--- config.mk ---
export PLATFORM = asap7
export DESIGN_NAME = word_serializer
export DESIGN_NICKNAME = d
export VERILOG_FILES = /design/src/rtl/serial_pkg.sv /design/src/rtl/word_fifo.sv /design/src/rtl/word_serializer.sv
export SDC_FILE = /design/constraint.sdc
export NUM_CORES = 1
export LEC_CHECK = 0
export BUFFER_PORTS_ARGS = -buffer_cell BUFx4_ASAP7_75t_R
export CAP_MARGIN = 0
export CORE_MARGIN = 1
export CORE_UTILIZATION = 61
export CORNER = TC
export CTS_CLUSTER_DIAMETER = 5
export DETAILED_ROUTE_END_ITERATION = 10
export PLACE_DENSITY = 0.91
export SYNTH_ARGS = -nofsm -noshare
export SYNTH_HDL_FRONTEND = slang
export SYNTH_SLANG_ARGS = --single-unit
--- constraint.sdc ---
# times in ps, capacitances in fF
create_clock -name clk -period 350 [get_ports clk]
set_clock_uncertainty 20 [all_clocks]
set_input_delay 70 -clock clk [delete_from_list [all_inputs] [get_ports clk]]
set_output_delay 70 -clock clk [all_outputs]
set_load 3 [all_outputs]
--- src/rtl/serial_pkg.sv ---
// Shared types and constants for the byte-serial link.
package serial_pkg;

    typedef enum logic {TX_IDLE, TX_SEND} tx_state_t;

    localparam int SER_W        = 8;
    localparam int BYTES_SINGLE = 2;
    localparam int BYTES_DOUBLE = 4;
    // FIFO entry: {word_double, word_in}
    localparam int FRAME_W      = 33;

endpackage

--- src/rtl/word_fifo.sv ---
// Synchronous frame FIFO with combinational head read; DEPTH must be a power of 2.
module word_fifo
    import serial_pkg::*;
#(
    parameter int DEPTH = 4
) (
    input  logic               clk,
    input  logic               rst_n,
    input  logic               push,
    input  logic               pop,
    input  logic [FRAME_W-1:0] din,
    output logic [FRAME_W-1:0] dout,
    output logic               full,
    output logic               empty
);

    localparam int AW = $clog2(DEPTH);
    localparam logic [AW:0] FULL_CNT = (AW+1)'(DEPTH);

    logic [FRAME_W-1:0] mem [DEPTH];
    logic [AW-1:0]      wr_ptr;
    logic [AW-1:0]      rd_ptr;
    logic [AW:0]        count;
    logic               do_push;
    logic               do_pop;

    assign full    = (count == FULL_CNT);
    assign empty   = (count == '0);
    assign do_push = push & ~full;
    assign do_pop  = pop & ~empty;
    assign dout    = mem[rd_ptr];

    // NOTE: storage has no reset; the pointers and count alone decide which entries are valid.
    always_ff @(posedge clk) begin
        if (do_push) mem[wr_ptr] <= din;
    end

    // Pointers wrap naturally at AW bits because DEPTH is a power of 2.
    always_ff @(posedge clk or negedge rst_n) begin
        if (!rst_n) begin
            wr_ptr <= '0;
            rd_ptr <= '0;
            count  <= '0;
        end else begin
            if (do_push) wr_ptr <= wr_ptr + 1'b1;
            if (do_pop)  rd_ptr <= rd_ptr + 1'b1;
            case ({do_push, do_pop})
                2'b10:   count <= count + 1'b1;
                2'b01:   count <= count - 1'b1;
                default: count <= count;
            endcase
        end
    end

endmodule

--- src/rtl/word_serializer.sv ---
// Byte-serial transmitter: buffers 16/32-bit frames and sends them MSB byte first,
// with tx_ready backpressure and a sticky overflow flag for pushes while full.
module word_serializer
    import serial_pkg::*;
#(
    parameter int DEPTH = 4
) (
    input  logic             clk,
    input  logic             rst_n,
    input  logic             word_valid,
    input  logic [31:0]      word_in,
    input  logic             word_double,
    output logic             word_ready,
    input  logic             tx_ready,
    output logic             data_ready,
    output logic [SER_W-1:0] serial_out,
    output logic             busy,
    output logic             overflow
);

    tx_state_t          state;
    logic [31:0]        shift;
    logic [2:0]         bytes_left;
    logic               fifo_full;
    logic               fifo_empty;
    logic               fifo_push;
    logic               fifo_pop;
    logic [FRAME_W-1:0] fifo_dout;
    logic               last_xfer;
    logic [31:0]        load_shift;
    logic [2:0]         load_bytes;

    word_fifo #(.DEPTH(DEPTH)) u_fifo (
        .clk   (clk),
        .rst_n (rst_n),
        .push  (fifo_push),
        .pop   (fifo_pop),
        .din   ({word_double, word_in}),
        .dout  (fifo_dout),
        .full  (fifo_full),
        .empty (fifo_empty)
    );

    assign word_ready = ~fifo_full;
    assign fifo_push  = word_valid & ~fifo_full;
    assign last_xfer  = (state == TX_SEND) & tx_ready & (bytes_left == 3'd1);
    // Pop when idle or on the last byte, so consecutive frames leave no bubble.
    assign fifo_pop   = ~fifo_empty & ((state == TX_IDLE) | last_xfer);

    // 16-bit frames are left-aligned so the current byte is always shift[31:24].
    assign load_shift = fifo_dout[32] ? fifo_dout[31:0] : {fifo_dout[15:0], 16'h0};
    assign load_bytes = fifo_dout[32] ? 3'(BYTES_DOUBLE) : 3'(BYTES_SINGLE);

    assign serial_out = shift[31:24];
    assign busy       = (state == TX_SEND) | ~fifo_empty;

    // NOTE: all state here uses non-blocking assignments so every register samples pre-edge values.
    always_ff @(posedge clk or negedge rst_n) begin
        if (!rst_n) begin
            state      <= TX_IDLE;
            shift      <= '0;
            bytes_left <= '0;
            data_ready <= 1'b0;
            overflow   <= 1'b0;
        end else begin
            if (word_valid && fifo_full) overflow <= 1'b1;

            if (state == TX_IDLE) begin
                if (!fifo_empty) begin
                    shift      <= load_shift;
                    bytes_left <= load_bytes;
                    data_ready <= 1'b1;
                    state      <= TX_SEND;
                end
            end else if (tx_ready) begin
                if (last_xfer && !fifo_empty) begin
                    shift      <= load_shift;
                    bytes_left <= load_bytes;
                end else begin
                    shift      <= {shift[23:0], 8'h0};
                    bytes_left <= bytes_left - 3'd1;
                    if (last_xfer) begin
                        data_ready <= 1'b0;
                        state      <= TX_IDLE;
                    end
                end
            end
        end
    end

endmodule

--- asap7_excerpts/config.mk ---
# From asap7/config.mk (excerpt)
# The design's config.mk overrides what is set with ?=.
export DONT_USE_CELLS          = *x1p*_ASAP7* *xp*_ASAP7*
export DONT_USE_CELLS          += SDF* ICG*
export IO_PLACER_H             ?= M4
export IO_PLACER_V             ?= M5
export PLACE_DENSITY ?= 0.60
export MIN_ROUTING_LAYER       ?= M2
export MIN_CLK_ROUTING_LAYER   ?= M4
export MAX_ROUTING_LAYER       ?= M7
--- asap7_excerpts/tech.lef ---
# From asap7/lef/asap7_tech_1x_201209.lef (excerpt)
LAYER M1
  TYPE ROUTING ;
  DIRECTION VERTICAL ;
  PITCH 0.036 ;
  WIDTH 0.018 ;
END M1
LAYER M2
  TYPE ROUTING ;
  DIRECTION HORIZONTAL ;
  WIDTH 0.018 ;
  PITCH 0.045 0.036 ;
END M2
LAYER M3
  TYPE ROUTING ;
  DIRECTION VERTICAL ;
  PITCH 0.036 ;
  WIDTH 0.018 ;
END M3
LAYER M4
  TYPE ROUTING ;
  DIRECTION HORIZONTAL ;
  PITCH 0.048 ;
  WIDTH 0.024 ;
END M4
LAYER M5
  TYPE ROUTING ;
  DIRECTION VERTICAL ;
  PITCH 0.048 ;
  WIDTH 0.024 ;
END M5
LAYER M6
  TYPE ROUTING ;
  DIRECTION HORIZONTAL ;
  PITCH 0.064 ;
  WIDTH 0.032 ;
END M6
LAYER M7
  TYPE ROUTING ;
  DIRECTION VERTICAL ;
  PITCH 0.064 ;
  WIDTH 0.032 ;
  TYPE ROUTING ;
  DIRECTION VERTICAL ;
END M7
# From asap7/lef/asap7sc7p5t_28_R_1x_220121a.lef (excerpt)
SITE asap7sc7p5t
  CLASS CORE ;
  SIZE 0.054 BY 0.270 ;
END asap7sc7p5t
--- asap7_excerpts/setRC.tcl ---
# From asap7/setRC.tcl (excerpt)
# kohm/um and fF/um, for estimates until the routed wires are extracted.
set_layer_rc -layer M2 -resistance 4.62311E-02 -capacitance 1.84542E-01
set_layer_rc -layer M3 -resistance 3.63251E-02 -capacitance 1.53955E-01
set_layer_rc -layer M4 -resistance 2.03083E-02 -capacitance 1.89434E-01
set_layer_rc -layer M5 -resistance 1.93005E-02 -capacitance 1.71593E-01
set_layer_rc -layer M6 -resistance 1.18619E-02 -capacitance 1.76146E-01
set_layer_rc -layer M7 -resistance 1.25311E-02 -capacitance 1.47030E-01
set_wire_rc -signal -resistance 3.23151E-02 -capacitance 1.73323E-01
set_wire_rc -clock -resistance 5.13971E-02 -capacitance 1.44549E-01
--- asap7_excerpts/cells.lib ---
/* Excerpt of the cell library that the flow read, with its values unchanged. It holds, for a
   selection of cell families, the type with the most instances after synthesis of the first run.
   Some cells of the worst setup path after layout of the first run are included. Delay tables are
   given for some arcs of that path, cut to the rows and columns near its slews and loads. Further
   tables are examples, with their first few index points only. All files have the units and
   conditions of the first. Everything else is left out. */
/* asap7/lib/NLDM/asap7sc7p5t_AO_RVT_TT_nldm_211120.lib.gz */
library (asap7sc7p5t_AO_RVT_TT_nldm_211120) {
  delay_model : table_lookup;
  capacitive_load_unit (1,ff);
  leakage_power_unit : "1pW";
  time_unit : "1ps";
  voltage_unit : "1V";
  nom_temperature : 25;
  nom_voltage : 0.7;
  operating_conditions (PVT_0P7V_25C) {
    process : 1;
    temperature : 25;
    voltage : 0.7;
  }
  cell (AO21x1_ASAP7_75t_R) {
    area : 0.08748;
    leakage_power () {
      value : 121.333;
    }
    pin (Y) {
      direction : output;
      function : "(A1 * A2) + (B)";
    }
    pin (A1) {
      direction : input;
      capacitance : 0.556025;
    }
    pin (A2) {
      direction : input;
      capacitance : 0.57002;
    }
    pin (B) {
      direction : input;
      capacitance : 0.570737;
    }
  }
}
/* asap7/lib/NLDM/asap7sc7p5t_INVBUF_RVT_TT_nldm_220122.lib.gz */
library (asap7sc7p5t_INVBUF_RVT_TT_nldm_211120) {
  lu_table_template (delay_template_7x7_x1) {
    variable_1 : input_net_transition;
    variable_2 : total_output_net_capacitance;
  }
  cell (BUFx4_ASAP7_75t_R) {
    area : 0.10206;
    pin (Y) {
      direction : output;
      function : "A";
      timing () {
        related_pin : "A";
        timing_sense : positive_unate;
        timing_type : combinational;
        cell_rise (delay_template_7x7_x1) {
          index_1 ("10, 20, 40");
          index_2 ("2.88, 5.76");
          values ( \
            "25.4088, 29.4016", \
            "28.9771, 32.7854", \
            "35.6106, 39.4194" \
          );
        }
      }
    }
    pin (A) {
      direction : input;
      capacitance : 0.538751;
    }
  }
  cell (INVx1_ASAP7_75t_R) {
    area : 0.04374;
    leakage_power () {
      value : 51.1588;
    }
    pin (Y) {
      direction : output;
      function : "!A";
    }
    pin (A) {
      direction : input;
      capacitance : 0.619928;
    }
  }
}
/* asap7/lib/NLDM/asap7sc7p5t_SEQ_RVT_TT_nldm_220123.lib */
library (asap7sc7p5t_SEQ_RVT_TT_nldm_220123) {
  lu_table_template (delay_template_7x7) {
    variable_1 : input_net_transition;
    variable_2 : total_output_net_capacitance;
  }
  power_lut_template (passive_power_template_7x1) {
    variable_1 : input_transition_time;
  }
  cell (DFFASRHQNx1_ASAP7_75t_R) {
    area : 0.37908;
    pin (QN) {
      direction : output;
      function : "IQN";
      timing () {
        related_pin : "CLK";
        timing_sense : non_unate;
        timing_type : rising_edge;
        cell_fall (delay_template_7x7) {
          index_1 ("5, 10, 20, 40");
          index_2 ("1.44, 2.88");
          values ( \
            "58.133, 67.2161", \
            "59.8579, 68.9454", \
            "63.2169, 72.3062", \
            "68.8819, 77.9739" \
          );
        }
      }
    }
    pin (CLK) {
      direction : input;
      capacitance : 0.462899;
    }
    pin (D) {
      direction : input;
      capacitance : 0.561679;
    }
    pin (RESETN) {
      direction : input;
      capacitance : 0.73979;
    }
    pin (SETN) {
      direction : input;
      capacitance : 1.07945;
    }
    ff (IQN,IQNN) {
      clear : "!SETN";
      clocked_on : "CLK";
      next_state : "!D";
      preset : "!RESETN";
    }
  }
  cell (DFFHQNx1_ASAP7_75t_R) {
    area : 0.2916;
    leakage_power () {
      value : 229.737;
    }
    pin (QN) {
      direction : output;
      function : "IQN";
    }
    pin (CLK) {
      direction : input;
      capacitance : 0.474736;
      internal_power () {
        when : "(!D * !QN)";
        fall_power (passive_power_template_7x1) {
          index_1 ("5, 10");
          values ( \
            "0.573837, 0.570405" \
          );
        }
      }
    }
    pin (D) {
      direction : input;
      capacitance : 0.558822;
    }
    ff (IQN,IQNN) {
      clocked_on : "CLK";
      next_state : "!D";
    }
  }
}
/* asap7/lib/NLDM/asap7sc7p5t_SIMPLE_RVT_TT_nldm_211120.lib.gz */
library (asap7sc7p5t_SIMPLE_RVT_TT_nldm_211120) {
  lu_table_template (delay_template_7x7_x1) {
    variable_1 : input_net_transition;
    variable_2 : total_output_net_capacitance;
  }
  cell (NAND2x1_ASAP7_75t_R) {
    area : 0.08748;
    leakage_power () {
      value : 91.2355;
    }
    pin (Y) {
      direction : output;
      function : "(!A) + (!B)";
      timing () {
        related_pin : "B";
        timing_sense : negative_unate;
        timing_type : combinational;
        cell_rise (delay_template_7x7_x1) {
          index_1 ("5, 10, 20, 40");
          index_2 ("0.72, 1.44, 2.88");
          values ( \
            "8.419, 11.4826, 17.3441", \
            "10.162, 13.1686, 19.0423", \
            "13.3084, 16.7799, 22.6515", \
            "17.7759, 22.5123, 29.8862" \
          );
        }
      }
    }
    pin (A) {
      direction : input;
      capacitance : 0.990183;
    }
    pin (B) {
      direction : input;
      capacitance : 0.990331;
    }
  }
  cell (NOR2x1_ASAP7_75t_R) {
    area : 0.08748;
    leakage_power () {
      value : 82.0628;
    }
    pin (Y) {
      direction : output;
      function : "(!A * !B)";
    }
    pin (A) {
      direction : input;
      capacitance : 1.00136;
    }
    pin (B) {
      direction : input;
      capacitance : 1.01718;
    }
  }
  cell (OR2x2_ASAP7_75t_R) {
    area : 0.08748;
    pin (Y) {
      direction : output;
      function : "(A) + (B)";
      timing () {
        related_pin : "B";
        timing_sense : positive_unate;
        timing_type : combinational;
        cell_rise (delay_template_7x7_x1) {
          index_1 ("10, 20");
          index_2 ("1.44, 2.88, 5.76");
          values ( \
            "19.582, 23.0386, 29.118", \
            "22.9323, 26.2979, 32.3602" \
          );
        }
      }
    }
    pin (A) {
      direction : input;
      capacitance : 0.506717;
    }
    pin (B) {
      direction : input;
      capacitance : 0.520764;
    }
  }
}
[After elaboration in Yosys (flattened, before gate mapping)]
Memories as Yosys holds them, arrays and structs flattened.
Index checks and enable logic that the tools add are counted.
Storage, ports and cells
  output and inout port bits: 12
  bits in writable memories: 132
  logic and storage cells: 63
  bits in latches: 0
  bits in registers: 45
  input bits: 37
  ROM bits: 0
  memories kept: 1
Memory list
  u_fifo.mem: words 4, bits a word 33, rd ports 1, clocked after memory_dff 0, write ports 1, line word_fifo.sv:20  | logic [FRAME_W-1:0] mem [DEPTH];
Operators by class
  magnitude comparators: 0
  reductions and logical operators: 7
  bitwise operators: 11
  mux-type cells: 23
  $add $sub $neg: 5
  equality and inequality tests: 8
  divide/modulo/power cells: 0
  shift-type cells: 0
  $mul: 0
Operator list (count)
  $mux W32: 5
  $mux W3: 5
  $mux W1: 12
  $and A1 B1 Y1: 6
  $ne A2 B2 Y1 const B: 3
  $pmux W3 S2: 1
  $sub A3 B1 Y3 const B: 2
  $add A2 B1 Y2 const B: 2
  $reduce_and A4 Y1: 1
  $add A3 B1 Y3 const B: 1
  $eq A3 B1 Y1 const B: 1
  $eq A3 B3 Y1 const B: 1
  $logic_not A3 Y1: 1
  $not A1 Y1: 3
  $eq A2 B1 Y1 const B: 1
  $eq A2 B2 Y1 const B: 1
  $logic_and A1 B1 Y1: 2
  $ne A2 B1 Y1 const B: 1
  $or A1 B1 Y1: 2
  $reduce_and A2 Y1: 1
  $reduce_bool A2 Y1: 1
  $logic_not A1 Y1: 1

[Depth between registers and ports, before layout]
Gate-level depths: netlist of the first run.
  depth in word-level cells: 7
  depth in mapped cells: 9
  mapped depth without buffers: 5

[By module]
A second synthesis of the first run with hierarchy kept.
Second synthesis, totals
  cell total of the unflattened synthesis: 957
  area, all modules: 125.869 sq um
Modules (own cells, without submodules)
  word_fifo: times used 1, cells each 727, seq. area each 41.145 sq um, area each 93.181 sq um
  word_serializer: times used 1, cells each 230, seq. area each 14.405 sq um, area each 32.688 sq um

[Worst setup path before layout of the first run]
Ideal clock, no wire load.
  path kind: register -> register
  start point: register u_fifo.count[2]
  end point: register shift[2]
  arrival time: 282.9 ps
  stages on the path, launching flop included: 8
  setup slack: 28.2 ps
  required time: 311.1 ps
  setup time: 18.9 ps
  path buffers: 2
  cell sequence: DFFASRHQNx1 AND3x2 BUFx6f OR4x2 AOI22x1 BUFx6f AND3x1 AO21x2
Between the ends
  cells in the longest elaborated chain, start to end: 6
  elaborated cells between the ends (all ways): 8
Ends and longest elaborated chain
  start, declared: line word_fifo.sv:23  | logic [AW:0] count;
  start signal, assigned: line word_fifo.sv:48  | 2'b10: count <= count + 1'b1;
  start signal, assigned: line word_fifo.sv:49  | 2'b01: count <= count - 1'b1;
  start signal, assigned: line word_fifo.sv:50  | default: count <= count;
  $logic_not A3 Y1 *: line word_fifo.sv:28  | assign empty = (count == '0);
  $logic_not A1 Y1: line word_serializer.sv:76  | if (last_xfer && !fifo_empty) begin
  $logic_and A1 B1 Y1: line word_serializer.sv:76
  $mux W32: line word_serializer.sv:76
  $mux W32: line word_serializer.sv:75  | end else if (tx_ready) begin
  $mux W32: line word_serializer.sv:68  | if (state == TX_IDLE) begin
  end signal, assigned: line word_serializer.sv:70  | shift <= load_shift;
  end signal, assigned: line word_serializer.sv:77  | shift <= load_shift;
  end signal, assigned: line word_serializer.sv:80  | shift <= {shift[23:0], 8'h0};
  end, declared: line word_serializer.sv:22  | logic [31:0] shift;
Every way passes the cells marked *; elsewhere a longest branch is shown, timed or not. The select of a mux whose other input is x is not followed.
A chain may end at the register's enable or synchronous reset.

[Worst setup path after layout of the first run]
  start point: register u_fifo.count[1]
  end point: output word_ready
Between the ends
  cells in the longest elaborated chain, start to end: 2
Ends and longest elaborated chain
  $eq A3 B3 Y1: line word_fifo.sv:27  | assign full = (count == FULL_CNT);
  $not A1 Y1: line word_serializer.sv:44  | assign word_ready = ~fifo_full;
  end, declared: line word_serializer.sv:13  | output logic word_ready,
No other way between the ends.

[Cells and area after synthesis of the first run, for the excerpt's cell types]
Instances and area
  AO21x1: count 151, area 13.209 sq um
  DFFHQNx1: count 132, area 38.491 sq um
  NOR2x1: count 103, area 9.010 sq um
  INVx1: count 96, area 4.199 sq um
  NAND2x1: count 77, area 6.736 sq um
  DFFASRHQNx1: count 45, area 17.059 sq um
  OR2x2: count 20, area 1.750 sq um
  types not in the excerpt (29): count 341, area 35.021 sq um
  total: count 965, area 125.475 sq um

[Worst setup path after layout of the first run, arc by arc]
Extracted parasitics: loads include the wires, and delays are computed at the effective capacitance, not at the whole load.
Launch
  path kind: register -> output
  launch clock arrival: 83.8 ps
Arc by arc
  DFFASRHQNx1: pins CLK to QN, edges rise to fall, wire delay to the input 0.0 ps, input transition 15.8 ps, load 1.75 fF, cell delay 63.7 ps
  BUFx3: pins A to Y, edges fall to fall, wire delay to the input 0.1 ps, input transition 30.3 ps, load 6.12 fF, cell delay 31.5 ps
  NAND2x1: pins B to Y, edges fall to rise, wire delay to the input 0.4 ps, input transition 19.2 ps, load 1.29 fF, cell delay 15.7 ps
  OR2x2: pins B to Y, edges rise to rise, wire delay to the input 0.1 ps, input transition 18.6 ps, load 2.72 fF, cell delay 25.4 ps
  BUFx4: pins A to Y, edges rise to rise, wire delay to the input 0.2 ps, input transition 16.7 ps, load 3.22 fF, cell delay 28.1 ps
End of the path
  arrival time: 249.4 ps
  required time: 260.0 ps
  setup slack: 10.6 ps

==> run summary, run 1 <==
final net count = 1097
Synth cell types = 36
top_reg_cell synth = DFFHQNx1
startpoint class of the critical path = flip-flop
core area = 200.9 sq um
Top Ports = 49
status = finished clean
Vias/cell = 7.490
Hold Slack = 12.84 ps
post-route ant nets = 0
Avg Inst Size Synth = 0.1300 sq um
HPWL Detailed = 1.604 mm
Clock transition at path regs = 16 ps
clock root cell = BUFx4
die height = 16.34 um
die width = 16.34 um
share of synthesized flip-flops with an asynchronous set or reset = 25.42%
WL M3 = 1.296 mm
M4 WL = 305 um
endpoints failing setup = 0
final worst-path cycle share = 96.97%
Detailed Routing Iterations Pass 1 = 4
Min-Delay Path Class = in -> async
vias in the first global route = 8143
CTS tree = built
post-layout min period = 339.4 ps
kind of end point of the critical path = output pin
RSZ-0062 raised after global routing = no
Final Hold Vio Count = 0
Ys Warns = 1
global-route wire length before repair = 4.004 mm
Clock Sinks = 177
CTS Buffer Depth = 2
setup ws final = 10.59 ps
DR iter-0 viols = 270
Slew Viols, Final = 0
ant diodes = 0
relative slew slack = 60.42%
GRT Util Overall = 11.66%
register area share after synthesis = 44.27%
PortBufs = 48
Die ar. = 267.1 sq um
dpl ws = 33.96 ps
CTS buffer count = 17
CP max FO = 7
Max VDD drop = 7.904 mV
post-synth top area share = 30.68%
top-count cell post-synth = AO21x1
Netlist Area Pre-Place = 125.5 sq um
Worst-Skew Late Latency = 85 ps
Setup TNS Final = 0 ps
Post-CTS Setup Repair Bufs = 0
fill count = 971
top post-synthesis cells by area = DFFHQNx1, DFFASRHQNx1, AO21x1, NOR2x1, OA211x2
Slew @ Worst Pin = 126.6 ps
Pleak = 109.9 nW
CP required = 260 ps
routability-driven placement congestion ratio = 0.5873
dominant cell type by area after synthesis = DFFHQNx1
DRT Wirelength = 2.490 mm
kind of critical path = reg -> out
M2 wire length = 836 um
Initial Util = 62.45%
H-tree Lvls = 4
Routed wire per std cell = 2.119 um
Critical Path AT = 249 ps
# rows = 52
total grt overflow = 0
P&R area growth vs syn = 10.99%
largest net degree at the start of global routing = 51
drc violations = 0
maxcap violations = 0
#FFs+latches synth = 177
power density cells = 22930 nW/um^2
Cells after Synth = 965
Fmax achieved = 2946 MHz
detailed-route via count = 8801
top cells by count, synth = AO21x1, DFFHQNx1, NOR2x1, INVx1, NAND2x1
layout cell share with drive strength beyond 1 = 26.70%
==> worst max-delay path: stages, from the launching register on <==
cell and delay, ps:
DFFASRHQNx1 64, BUFx3 32, NAND2x1 16, OR2x2 25, BUFx4 28
==> cell type report <==
cell class / count / area [sq um] / share of cell area, %
Multi-Input combinational cell: 606 / 58.67 / 42.13
Sequential cell: 177 / 55.55 / 39.89
Timing Repair Buffer: 115 / 10.99 / 7.894
Clock buffer: 26 / 4.447 / 3.193
Inverter: 98 / 4.316 / 3.099
Tap cell: 104 / 3.033 / 2.178
Tie cell: 45 / 1.968 / 1.413
Clock inverter: 4 / 0.2916 / 0.2094
==> layout by cell type (no fill, tap or decap), types with 2 or more instances in the layout <==
cell,synthesis,routed
OR2x2,20,20
OR4x1,2,2
OA211x2,65,65
OAI21x1,20,20
INVx1,96,96
BUFx6f,7,9
AND3x1,13,13
DFFASRHQNx1,45,45
INVx3,0,4
AND4x1,66,66
DFFHQNx1,132,132
BUFx4,0,50
AND2x2,6,6
TIEHIx1,1,45
AOI22x1,9,9
NAND2x1,77,77
XNOR2x2,4,4
OR3x1,22,22
NOR2x1,103,103
BUFx10,0,21
AO21x2,8,8
BUFx2,64,41
AO21x1,151,151
OA21x2,18,18
OR3x2,12,12
INVx2,2,2
AO211x2,2,2
BUFx3,8,20
==> where the power goes <==
group          internal [W]  switching, W  leakage, nW
Sequential          0.00109      0.000201         38.0
Clock              0.000258      0.000210         6.72
Combinational      0.000706      0.000731         65.2
==> registers in the layout (all words and copies together), names as in the netlist <==
| signal | count |
|---|---|
| u_fifo.mem | 132 |
| shift | 32 |
| u_fifo.count | 3 |
| bytes_left | 3 |
| state | 1 |
| u_fifo.wr_ptr | 2 |
| u_fifo.rd_ptr | 2 |
| overflow | 1 |
| data_ready | 1 |
==> what timing repair did <==
item | CTS | global route
resized for setup | 0 | 1
hold endpoints to repair | 145 | 6
hold buffers | 35 | 1
endpoints found under the setup margin | 0 | 1
==> kinds of logic (layout without fill, tap and decap cells) <==
logic type | Yosys count | in the layout | share of synthesized area, %
AND/OR/NAND/NOR | 326 | 326 | 23.82
AO/OA/AOI/OAI | 276 | 276 | 22.34
buffers and inverters | 181 | 243 | 9.017
flip-flops | 177 | 177 | 44.27
XOR/XNOR | 4 | 4 | 0.5113
other | 1 | 45 | 0.03486
==> routing by layer <==
layer  up-vias  share of wire (%)  global-route usage, %
M7           -              0.040                      0
M6           2                  0                      0
M5           2                2.0                  2.385
M4          61                 12                  2.549
M3         633                 52                  25.03
M2        4691                 34                  26.49
M1        3412                  -                      -
==> through the flow <==
| step | utilization (%) | area, sq um | total power (W) | cells |
|---|---|---|---|---|
| after global placement | 65.60 | 131.8 | 0.002695 | 1109 |
| final | 69.32 | 139.3 | 0.003193 | 1175 |
| after CTS | 69.23 | 139.1 | 0.003180 | 1174 |
| after detailed placement | 65.60 | 131.8 | 0.002714 | 1109 |
| after global routing | 69.32 | 139.3 | 0.003286 | 1175 |
| after floorplan | - | 127.4 | 0.002542 | 1009 |
==> path summary, 6_finish.rpt <==
path | startpoint | end | slack [ps] | cells after the start
max | u_fifo.count[1] | word_ready | 11 | 4
min | rst_n | u_fifo.count[2] | 13 | 3
max reg2reg | u_fifo.count[1] | u_fifo.mem[0][17] | 25 | 7
min reg2reg | overflow | overflow | 37 | 1
max in group asynchronous | rst_n | shift[0] | 253 | 3
min in group clk | word_valid | overflow | 13 | 4
Note: power is estimated with default switching activity, not from simulation.
==> run 2, diff against run 1 <==
--- a/config.mk
+++ b/config.mk
@@ -7,6 +7,7 @@
 export LEC_CHECK = 0
 export BUFFER_PORTS_ARGS = -buffer_cell BUFx4_ASAP7_75t_R
 export CAP_MARGIN = 0
+export CORE_ASPECT_RATIO = 1.5
 export CORE_MARGIN = 1
 export CORE_UTILIZATION = 61
 export CORNER = TC
==> constraint.sdc (replaced) <==
# times in ps, capacitances in fF
create_clock -name clk -period 390 [get_ports clk]
set_clock_uncertainty 20 [all_clocks]
set_input_delay 78 -clock clk [delete_from_list [all_inputs] [get_ports clk]]
set_output_delay 78 -clock clk [all_outputs]
set_load 3 [all_outputs]
==> run 2 against run 1 <==
  * Worst setup slack improved by 1.5 ps
  * Sequential power decreased by 10%
  * Non-clock buffer count fell by 12
  * Highest routed layer is now M5
  * Global-route usage fell by 0.70 points
  * Power is 9.5% lower
  * Critical endpoint is now busy
  * Cell count grew 1.2%
==> run summary, run 2 (synthesized netlist as in run 1, its figures left out) <==
hold path start = word_in[7]
Routed wire per std cell = 2.039 um (-3.8%)
Detailed Routing Iterations Pass 1 = 4 (unchanged)
Critical Path AT = 280 ps (+31 ps)
detailed-route via count = 8683 (-1.3%)
Clock transition at path regs = 16 ps (about the same)
Setup TNS Final = 0 ps (unchanged)
Final Hold Vio Count = 0 (unchanged)
CP peak stage delay = 77 ps (+13 ps)
Register Area = 55.55 sq um (unchanged)
Slew Viols, Final = 0 (unchanged)
Hold Crit Depth = 2
die height = 19.57 um (+20%)
r2r setup slk = 38 ps (+13 ps)
relative slew slack = 36.28% (-24 points)
PortBufs = 48 (unchanged)
CP max FO = 10 (+3)
core area = 201.6 sq um (+0.32%)
kind of critical path = reg -> out
DR iter-0 viols = 227 (-16%)
P&R area growth vs syn = 10.92% (about the same)
HPWL Detailed = 1.566 mm (-2.3%)
post-route total power = 0.002888 W (-9.5%)
Min-Delay Path Class = in -> reg
H-tree Lvls = 4 (unchanged)
reg2reg end = shift[16]
largest net degree at the start of global routing = 86 (+69%)
commonest non-fill, non-tap cell in the layout = AO21x1
Worst-Skew Late Latency = 90 ps (+5 ps)
# rows = 64 (+23%)
global-route wire length before repair = 3.816 mm (-4.7%)
critical path's top delay family = simple AND/OR/NAND/NOR gates
commonest cells after routing, fill and taps aside = AO21x1, DFFHQNx1, NOR2x1, INVx1, NAND2x1
CTS buffer count = 17 (unchanged)
ant diodes = 0 (unchanged)
startpoint class of the critical path = flip-flop
routability-driven placement congestion ratio = 0.5776 (-1.7%)
cell area after placement = 131.2 sq um (-0.44%)
Top Registers = u_fifo.mem: 132 flops, shift: 32 flops
clock root cell = BUFx4
Pleak = 108.7 nW (-1.1%)
CTS Buffer Depth = 2 (unchanged)
Max VDD drop = 6.108 mV (-23%)
fin util = 69.05% (-0.26 points)
RSZ-0062 raised after global routing = no
Top Ports = 49 (unchanged)
Clock Sinks = 177 (unchanged)
status = finished clean
drc violations = 0 (unchanged)
Reg2Reg Launch Point = u_fifo.rd_ptr[0]
GRT Util Overall = 10.95% (-0.70 points)
Design Area, Final = 139.2 sq um (about the same)
DRT Wirelength = 2.424 mm (-2.7%)
Fmax achieved = 2646 MHz
final net count = 1085 (-1.1%)
CTS tree = built
CP required = 292 ps (+32 ps)
layout cell share with drive strength beyond 1 = 26.01% (-0.69 points)
Critical-path top delay cell = DFFASRHQNx1
Hold Path Sink = u_fifo.mem[2][7]
FF-to-FF path depth = 6 (-1)
number of flip-flops in the largest register = 132 (unchanged)
CTS resizes = 0 (unchanged)
Slew @ Worst Pin = 203.9 ps (+77.24 ps)
post-layout min period = 378.0 ps
worst path cell trace = AND3x2 -> AND2x2 -> INVx1 -> BUFx4
endpoints failing setup = 0 (unchanged)
power density cells = 20750 nW/um^2 (-9.5%)
Die ar. = 268.2 sq um (+0.44%)
maxcap violations = 0 (unchanged)
fill count = 922 (-5.0%)
largest register by flop count = u_fifo.mem
area occupied by multi-input gates = 58.57 sq um (-0.17%)
post-route ant nets = 0 (unchanged)
final worst-path cycle share = 96.91%
kind of end point of the critical path = output pin
die width = 13.71 um (-16%)
total grt overflow = 0 (unchanged)
Initial Util = 62.25% (-0.20 points)
Bufs and invs on worst path = 2 (unchanged)
vias in the first global route = 7744 (-4.9%)
Vias/cell = 7.303 (-2.5%)
-- run 2: timing repair --
item | 4_1_cts | 5_1_grt
hold buffers | 1 | 30
endpoints found under the setup margin | 0 | 1
setup buffers | 0 | 5
hold endpoints to repair | 45 | 78
-- run 2: through the flow --
| step | hold slack [ps] | setup slack [ps] | cells |
|---|---|---|---|
| after floorplan | 33.50 | 68.16 | 1009 |
| after global placement | 35.10 | 53.32 | 1121 |
| after detailed placement | 36.58 | 48.57 | 1121 |
| after CTS | 0.3476 | 3.396 | 1154 |
| after global routing | 0.07130 | 2.054 | 1189 |
| final | 4.654 | 12.05 | 1189 |
-- run 2: area by class of cell --
type | count | share of cell area, %
timing repair buffer | 103 | 7.029
clock inverter | 6 | 0.3771
sequential | 177 | 39.91
inverter | 98 | 3.101
tap | 128 | 2.682
multi-input combinational | 606 | 42.08
clock buffer | 26 | 3.405
tie | 45 | 1.414
-- run 2: metal layers --
layer / track usage (%) / routed length (um) / vias to the layer above
M1: - / - / 3390
M2: 24.35 / 799 / 4645
M3: 23.09 / 1281 / 584
M4: 2.341 / 269 / 64
M5: 3.519 / 74 / 0
M6: 0 / 0 / 0
M7: 0 / 0 / -
-- run 2: where the power goes --
part           internal [W]  switching (W)
Combinational      0.000627       0.000654
Sequential         0.000976       0.000184
Clock              0.000252       0.000196
Total               0.00185        0.00103
-- run 2: worst reg2reg max path: cells and delay by family (launching register included) --
kind / cells / stage delay [ps]
buffers and inverters: 1 / 44
DFF: 1 / 81
and+or+nand+nor: 3 / 138
AOI/OAI and AO/OA: 2 / 55
-- run 2: worst max-delay path by stage --
stage / from / endpoint / cells after the start / slack [ps]
2_1_floorplan: u_fifo.count[2] / shift[2] / 7 / 68
3_3_place_gp: u_fifo.count[1] / shift[16] / 5 / 53
3_5_place_dp: u_fifo.count[1] / shift[30] / 5 / 49
4_1_cts: u_fifo.count[1] / busy / 4 / 3
5_1_grt: u_fifo.count[0] / busy / 4 / 2
6_report: u_fifo.count[0] / busy / 4 / 12
==> run 3, diff against run 2 <==
--- a/config.mk
+++ b/config.mk
@@ -16,4 +16,6 @@
 export PLACE_DENSITY = 0.91
 export SYNTH_ARGS = -nofsm -noshare
 export SYNTH_HDL_FRONTEND = slang
+export SYNTH_HIERARCHICAL = 1
+export SYNTH_MINIMUM_KEEP_SIZE = 0
 export SYNTH_SLANG_ARGS = --single-unit
==> run 3 against run 2 <==
  * Routed wire length fell by 2.1%
  * Clock-buffer cell count is 2 lower
  * Core utilization is 0.26 points lower
  * Synthesized cell count shrank 0.83%
  * Critical path depth up 5
  * Register-to-register slack got worse by 26 ps
  * Sequential power about the same
  * Global-route usage shrank 0.11 points
  * Critical endpoint is now u_fifo/mem[2][24]
==> run summary, run 3 <==
status = finished clean
detailed-route via count = 8379 (-3.5%)
register area share after synthesis = 44.13% (-0.14 points)
die width = 13.73 um (+0.13%)
Max VDD drop = 8.292 mV (+36%)
routability-driven placement congestion ratio = 0.5662 (-2.0%)
clock root cell = BUFx4
M2 wire length = 794 um (-0.63%)
Ys Warns = 33 (+32)
M4 WL = 213 um (-21%)
maxcap violations = 0 (unchanged)
relative slew slack = 52.81% (+17 points)
Post-CTS Setup Repair Bufs = 0 (unchanged)
Routed wire per std cell = 2.041 um (+0.13%)
endpoints failing setup = 0 (unchanged)
Cells after Synth = 957 (-0.83%)
die height = 19.59 um (+0.14%)
Avg Inst Size Synth = 0.1315 sq um (+1.2%)
Slew @ Worst Pin = 151.0 ps (-52.89 ps)
CP required = 449 ps (+157 ps)
total grt overflow = 0 (unchanged)
Hold Crit Depth = 2 (unchanged)
layout cell share with drive strength beyond 1 = 25.73% (-0.29 points)
FF-to-FF path depth = 9 (+3)
DRT Wirelength = 2.372 mm (-2.1%)
top_reg_cell synth = DFFHQNx1
CTS Buffer Depth = 2 (unchanged)
post-synth top area share = 30.58% (-0.096 points)
part of the power in registers = 37.2% (-2.9 points)
RSZ-0062 raised after global routing = no
Setup TNS Final = 0 ps (unchanged)
top sig layer = M5
internal power = 0.002026 W (+9.2%)
DR iter-0 viols = 251 (+11%)
WL M3 = 1.292 mm (+0.86%)
Slew Viols, Final = 0 (unchanged)
Vias/cell = 7.211 (-1.3%)
# rows = 64 (unchanged)
post-route ant nets = 0 (unchanged)
kind of critical path = reg -> reg
dominant cell type by area after synthesis = DFFHQNx1
power density cells = 22760 nW/um^2 (+9.7%)
Fmax achieved = 2646 MHz (about the same)
number of flip-flops in the largest register = 132 (unchanged)
final net count = 1059 (-2.4%)
Initial Util = 62.45% (+0.20 points)
largest register by flop count = u_fifo/mem
Min-Delay Path Class = in -> reg
Critical Path AT = 437 ps (+157 ps)
top post-synthesis cells by area = DFFHQNx1, DFFASRHQNx1, AO21x1, NOR2x1, NAND2x1
Switching Share = 35.81% (about the same)
P&R area growth vs syn = 10.16%
hold path start = word_in[28]
share of synthesized flip-flops with an asynchronous set or reset = 25.42% (unchanged)
commonest cells after routing, fill and taps aside = AO21x1, DFFHQNx1, INVx1, NOR2x1, NAND2x1
HPWL Detailed = 1.565 mm (about the same)
Worst-Skew Late Latency = 86 ps (-4 ps)
cell area after placement = 131.3 sq um (about the same)
Synth cell types = 33 (-8.3%)
Netlist Area Pre-Place = 125.9 sq um (+0.31%)
CP max FO = 13 (+3)
Design Area, Final = 138.7 sq um (-0.38%)
r2r setup slk = 12 ps (-26 ps)
kind of end point of the critical path = flip-flop
post-layout min period = 378.0 ps (+0.006800 ps)
Top Registers = u_fifo/mem: 132 flops, shift: 32 flops
startpoint class of the critical path = flip-flop
Reg2Reg Launch Point = u_fifo/count[0]
Clock transition at path regs = 17 ps (about the same)
Hold Path Sink = u_fifo/mem[3][28]
final worst-path cycle share = 96.91% (about the same)
Clock Sinks = 177 (unchanged)
global-route wire length before repair = 3.777 mm (-1.0%)
top cells by count, synth = AO21x1, DFFHQNx1, INVx1, NOR2x1, NAND2x1
largest net degree at the start of global routing = 113 (+31%)
vias in the first global route = 7787 (+0.56%)
fill count = 933 (+1.2%)
PortBufs = 48 (unchanged)
Pleak = 106.4 nW (-2.2%)
reg2reg end = u_fifo/mem[2][24]
Die ar. = 269.0 sq um (+0.27%)
net load switching power = 0.001130 W (+9.3%)
core area = 201.6 sq um (unchanged)
ant diodes = 0 (unchanged)
Detailed Routing Iterations Pass 1 = 4 (unchanged)
commonest non-fill, non-tap cell in the layout = AO21x1
CTS buffer count = 17 (unchanged)
Top Ports = 49 (unchanged)
CTS tree = built
Clk pwr share = 16.0% (+0.5 points)
#FFs+latches synth = 177 (unchanged)
H-tree Lvls = 4 (unchanged)
part of the power in combinational logic = 46.8% (+2.5 points)
drc violations = 0 (unchanged)
GRT Util Overall = 10.85% (-0.11 points)
Final Hold Vio Count = 0 (unchanged)
top-count cell post-synth = AO21x1
==> run 3: power by group through the flow <==
stage | clock network, W | registers, W | logic [W]
after floorplan | 0 | 0.00117 | 0.00134
after global placement | 0 | 0.00119 | 0.00143
after detailed placement | 0 | 0.00119 | 0.00146
after CTS | 0.000505 | 0.00117 | 0.00147
after global routing | 0.000519 | 0.00119 | 0.00154
final | 0.000506 | 0.00117 | 0.00148
==> run 3: metrics by stage <==
step                worst slack, ps  std cells  hold slack (ps)  power [W]  util, %
CTS                           11.08       1151           0.5859   0.003144    68.40
floorplan                     21.48       1000            36.84   0.002510        -
global route                  1.062       1162          0.03285   0.003246    68.79
global placement              31.98       1118            40.31   0.002620    65.15
finish                        12.04       1162            3.482   0.003156    68.79
detailed placement            25.46       1118            41.47   0.002645    65.15
==> run 3: worst max-delay path by stage <==
| stage | startpoint | to | slack [ps] |
|---|---|---|---|
| floorplan | u_fifo/count[2] | u_fifo/count[1] | 21 |
| global placement | u_fifo/count[0] | u_fifo/mem[2][23] | 32 |
| detailed placement | u_fifo/count[0] | u_fifo/mem[2][23] | 25 |
| CTS | u_fifo/count[1] | busy | 11 |
| global route | u_fifo/count[1] | busy | 1 |
| finish | u_fifo/count[0] | u_fifo/mem[2][24] | 12 |
==> run 3: critical path, cell delays in order (launching register included) <==
cell and delay (ps):
DFFASRHQNx1 81, NAND2x2 31, NOR2x1 22, INVx1 15
AND2x2 27, AND2x2 24, OA211x2 55, BUFx3 46
NOR2x1 17, AO21x2 27
==> run 3: repair_timing <==
action / in CTS / in global routing
hold buffers: 2 / 11
setup endpoints to repair: 1 / 0
endpoints found under the hold margin: 46 / 22
resized for setup: 1 / 0
==> run 3: per-layer routing <==
layer	vias up	track usage (%)
M2	4522	22.68
M7	-	0
M4	62	2.239
M5	0	3.185
M1	3258	-
M3	537	24.36
M6	0	0
==> run 3: kinds of logic (layout without fill, tap and decap cells) <==
family                    Yosys count  after routing  share of synthesized area [%]
AOI/OAI and AO/OA                 303            303                          25.45
and+or+nand+nor                   267            267                          19.05
buffers and inverters             203            237                          10.66
DFF                               177            177                          44.13
xor gates and xnor gates            5              5                         0.6371
other                               2             45                        0.06950
==> run 3: area by class of cell <==
| class | instances | area (sq um) | share of cell area [%] |
|---|---|---|---|
| inverter | 121 | 5.307 | 3.828 |
| multi-input combinational | 575 | 56.83 | 40.99 |
| clock inverter | 7 | 1.064 | 0.7676 |
| clock buffer | 24 | 5.322 | 3.838 |
| tie | 45 | 1.968 | 1.420 |
| sequential | 177 | 55.55 | 40.06 |
| timing repair buffer | 85 | 8.879 | 6.404 |
| tap | 128 | 3.732 | 2.692 |
